--- config.mk ---
export PLATFORM = asap7
export DESIGN_NAME = alu_rr_arbiter
export DESIGN_NICKNAME = d
export VERILOG_FILES = /design/src/rtl/cpu_arb_pkg.sv /design/src/rtl/rr_pick.sv /design/src/rtl/alu_rr_arbiter.sv
export SDC_FILE = /design/constraint.sdc
export NUM_CORES = 1
export LEC_CHECK = 0
export BUFFER_PORTS_ARGS = -buffer_cell BUFx2_ASAP7_75t_R
export CAP_MARGIN = 20
export CORE_MARGIN = 2
export CORE_UTILIZATION = 30
export CORNER = BC
export DETAILED_ROUTE_END_ITERATION = 7
export PLACE_DENSITY = 0.6
export SYNTH_ARGS = -nofsm -noshare
export SYNTH_HDL_FRONTEND = slang
export SYNTH_HIERARCHICAL = 1
export SYNTH_MINIMUM_KEEP_SIZE = 0
export SYNTH_SLANG_ARGS = --single-unit
--- constraint.sdc ---
# times in ps, capacitances in fF
create_clock -name clk -period 185 [get_ports clk]
set_input_delay 9.25 -clock clk [delete_from_list [all_inputs] [get_ports clk]]
set_output_delay 9.25 -clock clk [all_outputs]
set_load 0.5 [all_outputs]
--- src/rtl/cpu_arb_pkg.sv ---
// Shared definitions for the ALU round-robin arbiter: FSM state encoding and
// the watchdog counter width.
package cpu_arb_pkg;

  typedef enum logic [1:0] {
    IDLE  = 2'b00,
    GRANT = 2'b01,
    WAIT  = 2'b10
  } arb_state_e;

  localparam int unsigned WD_W = 8;

endpackage

--- src/rtl/rr_pick.sv ---
// Combinational rotating priority encoder: first set bit of req searching
// ptr, ptr+1, ... wrapping modulo N.
module rr_pick #(
  parameter int unsigned N = 4
) (
  input  logic [N-1:0]         req,
  input  logic [$clog2(N)-1:0] ptr,
  output logic [N-1:0]         pick,
  output logic [$clog2(N)-1:0] idx,
  output logic                 any
);

  localparam int unsigned SW = $clog2(N);

  logic [SW-1:0] pos;

  // Scan from the lowest priority upward so the highest-priority hit wins last.
  always_comb begin
    pick = '0;
    idx  = '0;
    pos  = '0;
    any  = |req;
    for (int k = N - 1; k >= 0; k--) begin
      pos = SW'((int'(ptr) + k) % N);
      if (req[pos]) begin
        pick      = '0;
        pick[pos] = 1'b1;
        idx       = pos;
      end
    end
  end

endmodule

--- src/rtl/alu_rr_arbiter.sv ---
// Round-robin arbiter sharing one multi-cycle ALU slice among N requesters.
// Optional watchdog that revokes stuck grants is enabled by ARB_TIMEOUT_EN.
module alu_rr_arbiter
  import cpu_arb_pkg::*;
#(
  parameter int unsigned N       = 4,
  parameter int unsigned TIMEOUT = 15
) (
  input  logic                 clk,
  input  logic                 rst_n,
  input  logic [N-1:0]         req,
  output logic [N-1:0]         gnt,
  output logic [$clog2(N)-1:0] sel,
  output logic                 start,
  input  logic                 done,
  output logic                 busy,
  output logic                 timeout
);

  localparam int unsigned SW = $clog2(N);

  arb_state_e    state, state_next;
  logic [N-1:0]  gnt_next;
  logic [SW-1:0] sel_next;
  logic [SW-1:0] ptr, ptr_next;
  logic          start_next, busy_next, timeout_next;
  logic          complete;
  logic          wd_hit;

  logic [N-1:0]  pick;
  logic [SW-1:0] pick_idx;
  logic          pick_any;

  rr_pick #(.N(N)) u_pick (
    .req  (req),
    .ptr  (ptr),
    .pick (pick),
    .idx  (pick_idx),
    .any  (pick_any)
  );

`ifdef ARB_TIMEOUT_EN
  logic [WD_W-1:0] wd, wd_next;

  // wd holds the number of WAIT cycles already completed; hit in the TIMEOUT-th one.
  assign wd_hit = (state == WAIT) && (wd == WD_W'(TIMEOUT - 1));
`else
  logic unused_cfg;

  assign wd_hit     = 1'b0;
  assign unused_cfg = ^TIMEOUT;
`endif

  always_ff @(posedge clk or negedge rst_n) begin
    if (!rst_n) begin
      state   <= IDLE;
      gnt     <= '0;
      sel     <= '0;
      start   <= 1'b0;
      busy    <= 1'b0;
      timeout <= 1'b0;
      ptr     <= '0;
`ifdef ARB_TIMEOUT_EN
      wd      <= '0;
`endif
    end else begin
      state   <= state_next;
      gnt     <= gnt_next;
      sel     <= sel_next;
      start   <= start_next;
      busy    <= busy_next;
      timeout <= timeout_next;
      ptr     <= ptr_next;
`ifdef ARB_TIMEOUT_EN
      wd      <= wd_next;
`endif
    end
  end

  // The pick is registered first (IDLE with busy set); the following edge
  // launches start together with the move to GRANT, where done is first honoured.
  always_comb begin
    state_next   = state;
    gnt_next     = gnt;
    sel_next     = sel;
    busy_next    = busy;
    start_next   = 1'b0;
    timeout_next = 1'b0;
    ptr_next     = ptr;
    complete     = 1'b0;
`ifdef ARB_TIMEOUT_EN
    wd_next      = (state == WAIT) ? wd + 1'b1 : '0;
`endif

    case (state)
      IDLE: begin
        if (busy) begin
          state_next = GRANT;
          start_next = 1'b1;
        end else if (pick_any) begin
          gnt_next  = pick;
          sel_next  = pick_idx;
          busy_next = 1'b1;
        end
      end
      GRANT: begin
        if (done) complete = 1'b1;
        else      state_next = WAIT;
      end
      WAIT: begin
        if (done) begin
          complete = 1'b1;
        end else if (wd_hit) begin
          complete     = 1'b1;
          timeout_next = 1'b1;
        end
      end
      default: state_next = IDLE;
    endcase

    if (complete) begin
      state_next = IDLE;
      gnt_next   = '0;
      busy_next  = 1'b0;
      ptr_next   = (sel == SW'(N - 1)) ? '0 : sel + 1'b1;
    end
  end

endmodule

### Yosys cells after proc, flatten, opt, wreduce, memory -nomap -nowiden

Cells that the tools add are included.

* bitwise gates (word level): 1
* add/subtract/negate cells: 4
* order comparisons: 8
* mux-type cells: 41
* eq/ne operators: 7
* reductions and logical operators: 12

Operator list (number)
* $mux 4: 8
* $mux 1: 16
* $mux 2: 8
* $lt 2x3->1 const B: 4
* $reduce_and 3->1: 3
* $bmux 1 s2: 4
* $demux 1 s2: 4
* $ge 2x1->1 const B: 4
* $ne 3x3->1 const B: 2
* $pmux 2 s3: 1
* $add 2x1->2 const B: 2
* $add 2x2->2 const B: 2
* $eq 2x2->1 const B: 2
* $logic_and 1x1->1: 4
* $reduce_bool 2->1: 2
* $reduce_or 4->1: 1
* $eq 2x1->1 const B: 1
* $logic_not 2->1: 1
* $ne 2x1->1 const B: 1
* $ne 2x2->1 const B: 1
* $reduce_or 2->1: 1
* $not 1->1: 1

* bits in registers: 12
* input bits: 7
* output and inout bits: 9
* word-level logic and storage cells: 79

### Logic depth before layout (Yosys ltp)

* depth after elaboration: 13
* depth in mapped cells: 7
* gate-level depth less buffers: 6

### Modules after synthesis

The synthesis kept the hierarchy.

Modules (own cells, without submodules)
* alu_rr_arbiter: area each 8.092 um2, times used 1, seq. area each 4.549 um2, cells each 53
* rr_pick: area each 3.718 um2, times used 1, seq. area each 0.000 um2, cells each 34

### Least setup slack after synthesis

OpenSTA, ideal clock, no wires.

* path type: register to register
* start: reg ptr[0]
* end: reg gnt[2]
* data required time: 170.2 ps
* data arrival time: 132.3 ps
* path slack: 37.8 ps
* cell stages (with the launch flop): 7
* clock period less this slack: 147.2 ps
* setup time: 14.8 ps
* path buffers: 0
* path through: DFFASRHQNx1 -> INVx1 -> INVx1 -> OA22x2 -> OAI22x1 -> AND2x2 -> AO22x1

* word-level cells in the longest chain between the ends: 13
* elaborated cells between the ends (all ways): 39
* those cells by class: 3 x add/sub; 8 x order compare; 24 x mux; 4 x reduce/logical

RTL lines
* start, declared: line alu_rr_arbiter.sv:25 `logic [SW-1:0] ptr, ptr_next;`
* start signal, assigned: line alu_rr_arbiter.sv:73 `ptr <= ptr_next;`
* $add 2x2->2: line rr_pick.sv:24 `pos = SW'((int'(ptr) + k) % N);`
* $lt 2x3->1 (not written as such) / $ge 2x1->1 (equally long branches): line rr_pick.sv:27 `pick[pos] = 1'b1;`
* $logic_and 1x1->1 (not written as such): line rr_pick.sv:27
* $mux 1 (not written as such): line rr_pick.sv:27
* $demux 1 s2: line rr_pick.sv:27
* $mux 4 (3 in series): line rr_pick.sv:25 `if (req[pos]) begin`
* $mux 4 (*): line rr_pick.sv:25
* via pick[2]: line alu_rr_arbiter.sv:30 `logic [N-1:0] pick;`
* $mux 4 (*): line alu_rr_arbiter.sv:100 `end else if (pick_any) begin`
* $mux 4 (*): line alu_rr_arbiter.sv:97 `if (busy) begin`
* $mux 4 (*): line alu_rr_arbiter.sv:95 `case (state)`
* $mux 4 (*): line alu_rr_arbiter.sv:121 `if (complete) begin`
* end signal, assigned: line alu_rr_arbiter.sv:68 `gnt <= gnt_next;`
* end, declared: line alu_rr_arbiter.sv:12 `output logic [N-1:0] gnt,`

Mark *: on every way through the listed nets, which the timed path passes. The rest lies on a longest branch. The select of a mux whose other input is x is not followed.
A chain may end at the register's enable or synchronous reset.

### Worst setup path after layout

* start: reg ptr[1]
* end: reg gnt[2]

Same word-level chain as after synthesis.

==> key figures <==
STA
  • Tcrit/Tclk final: around nine tenths
  • Clock Skews: 1.70 ps
  • Final setup fails: 0
  • Final min period: roughly 170 ps
  • Post-route setup slack: 18.7 ps
  • Worst-margin pin slew: 81.0 ps
  • Fin. max-slew vios: 0
  • Worst slew margin: 74.7%
  • Unrepaired setup endpoints after global routing: no
  • Final TNS setup: 0 ps
  • Maximum clock rate: 6010 MHz
  • Fin. Hold Viols: 0

Final layout
  • Number of inserted diodes: 0
  • Fin nets: between 100 and 150
  • # fillers: 210
  • P&R area growth vs syn: 19.6%
  • Storage element area: 4.55 um^2
  • Multi-input combinational cell area: 5.53 um^2
  • Share of cells above drive strength 1: 35.7%

Synthesis
  • Yosys top cell area share: 38.5%
  • Largest cells by area after synthesis: DFFASRHQNx1 (39%), AO21x1 (8.1%), NOR2x1 (5.2%), BUFx6f (4.9%), INVx1 (4.8%)
  • Sequential cell area fraction in the yosys report: 38.5%
  • Synth cell types: 30
  • Cells after synthesis: 87
  • Post-synth top cells: INVx1 (13), DFFASRHQNx1 (12), AO21x1 (11)
  • Yosys top cell by area: DFFASRHQNx1
  • FFs w/ async S/R, synth: 100%
  • Mean post-synth cell area: 0.136 um^2
  • Cell with the most instances after synthesis: INVx1
  • Syn. warnings: 33
  • Top FF cell, synth: DFFASRHQNx1
  • Synthesized flop and latch total: 12
  • Synth Cell Area: 11.8 um^2

Floorplanning
  • Die height: a little over 10 um
  • Die span in x: a little over 10 um
  • Total core area: about 37 um^2
  • Die area: 106 um^2
  • Initial core utilization: between 30% and 40%
  • Row count: 22
  • I/O pins: 16

Drt
  • DRT Pass-1 Iters: 2
  • WL final: ~200 um
  • DR vias/cell: 5.09
  • M4 wire length: 15 um
  • DRT iter0 DRCs: 16
  • Vias: approximately 790
  • Routed len/inst: around 1.3 um
  • Antenna Nets Post-Route: 0
  • DRC: 0
  • Routed M2 length: 95 um
  • M3 wire length: 91 um

Global routing
  • Grt total ovfl: 0
  • Vias in the first global route: 734
  • GRT Util Overall: between 2 and 2.5%
  • Global-route wire length before repair: 331 um
  • Pin count of the biggest net entering global routing: 13

CTS
  • Clock root buffer: BUFx2
  • Worst-skew pair later-pin latency: 29 ps
  • CTS resizes: 0
  • CTS Buffer Depth: 2
  • Total CTS buffers: 3
  • Total clock sinks: 12
  • CTS tree: done
  • Post-CTS Setup Inserts: 0
  • Clock transition at path regs: ~15 ps
  • H-tree depth: 1
  • Hold Buf Count CTS: 2

Pwr
  • PD cells: 39800 nW/um^2
  • Total Power: 0.562 mW
  • Peak supply drop: around 0.0067 V
  • Leak: a little over 6 nW

Job
  • Max-cap check violation count: 0

Critical path
  • WS Path Type: reg2reg
  • Worst EP arrival: roughly 180 ps
  • Worst EP required: 201 ps
  • Endpoint class of the critical path: flop
  • CP Max Fanout: 11
  • Critical path launch point type: flop

Status
  • Status: finished, final reports clean

Placement
  • GP Congestion: 0.478
  • HPWL Detailed: 166 um
  • Setup WS pre-CTS: 21.8 ps
  • Number of I/O port buffers: 14

Min path
  • Worst min path class: in2reg
==> flip-flops by register name (all words and copies together), names as in the netlist <==
signal	flops
ptr	2
busy	1
start	1
state	2
sel	2
gnt	4
==> cell type report <==
| cell class | count | area share, % |
|---|---|---|
| clock buffer | 3 | 1.55 |
| inverter | 15 | 5.16 |
| multi-input combinational | 52 | 39.1 |
| sequential | 12 | 32.2 |
| tap | 44 | 9.08 |
| tie | 13 | 4.02 |
| timing repair buffer | 17 | 8.88 |
==> placed cells by master (no fill, tap or decap), drive strengths merged <==
cell type   n
AOI22       1
TIEHI      12
OA21        2
OA211       3
INV        15
OAI21       2
DFFASRHQN  12
BUF        20
OAI22       1
NOR2        7
NAND2       4
AND2        3
XOR2        2
OR3         1
AO21       13
AO22        5
OR4         1
AND3        4
AND4        1
OA22        1
TIELO       1
AOI21       1
==> per-stage QoR <==
step / hold slack [ps] / cells / utilization, % / instance area, um^2
after floorplan: -7.65 / 98 / - / 12.3
final: 1.96 / 156 / 38.3 / 14.1
after global routing: 2.09 / 156 / 38.3 / 14.1
after detailed placement: 13.9 / 151 / 37.3 / 13.8
after CTS: 1.59 / 156 / 38.3 / 14.1
after global placement: 13.9 / 151 / 37.3 / 13.8
==> kinds of logic after synthesis <==
kind of cell              after synthesis  synth area share (%)
DFF                                    12                  38.5
and+or+nand+nor                        21                  16.9
buffers and inverters                  21                  14.0
other                                   2                 0.741
AOI/OAI and AO/OA                      29                  27.2
xor gates and xnor gates                2                  2.72
==> metal layers <==
metal | vias to the layer above | share of wire [%] | track usage [%]
M1 | 324 | - | -
M2 | 435 | 46 | 5.45
M3 | 26 | 44 | 4.32
M4 | 9 | 7.3 | 1.41
M5 | 0 | 0.98 | 0.458
M6 | 0 | 0 | 0
M7 | - | 0 | 0
==> critical path, stage by stage (launching register included) <==
cell         delay [ps]
DFFASRHQNx1          40
INVx1                39
INVx5                13
OA21x2               17
OAI22x1              10
AND2x2               16
AO22x1               16
==> where the power goes <==
part / switching, mW / internal (mW)
clock network: 0.0295 / 0.0219
logic: 0.150 / 0.174
registers: 0.0374 / 0.150
==> path summary, 6_finish.rpt <==
| check | from | to | slack (ps) | cells after the start |
|---|---|---|---|---|
| max reg2reg | ptr[1]$_DFFE_PN0P_ | gnt[2]$_DFFE_PN0P_ | 19 | 6 |
| min | done | state[1]$_DFFE_PN0P_ | 2 | 3 |
| max in group asynchronous | rst_n | gnt[1]$_DFFE_PN0P_ | 171 | 3 |
| min reg2reg | busy$_DFFE_PN0P_ | start$_DFF_PN0_ | 53 | 2 |
| max | ptr[1]$_DFFE_PN0P_ | gnt[2]$_DFFE_PN0P_ | 19 | 6 |
| min in group asynchronous | rst_n | start$_DFF_PN0_ | 3 | 3 |
Power figures use the tool's default switching activity.
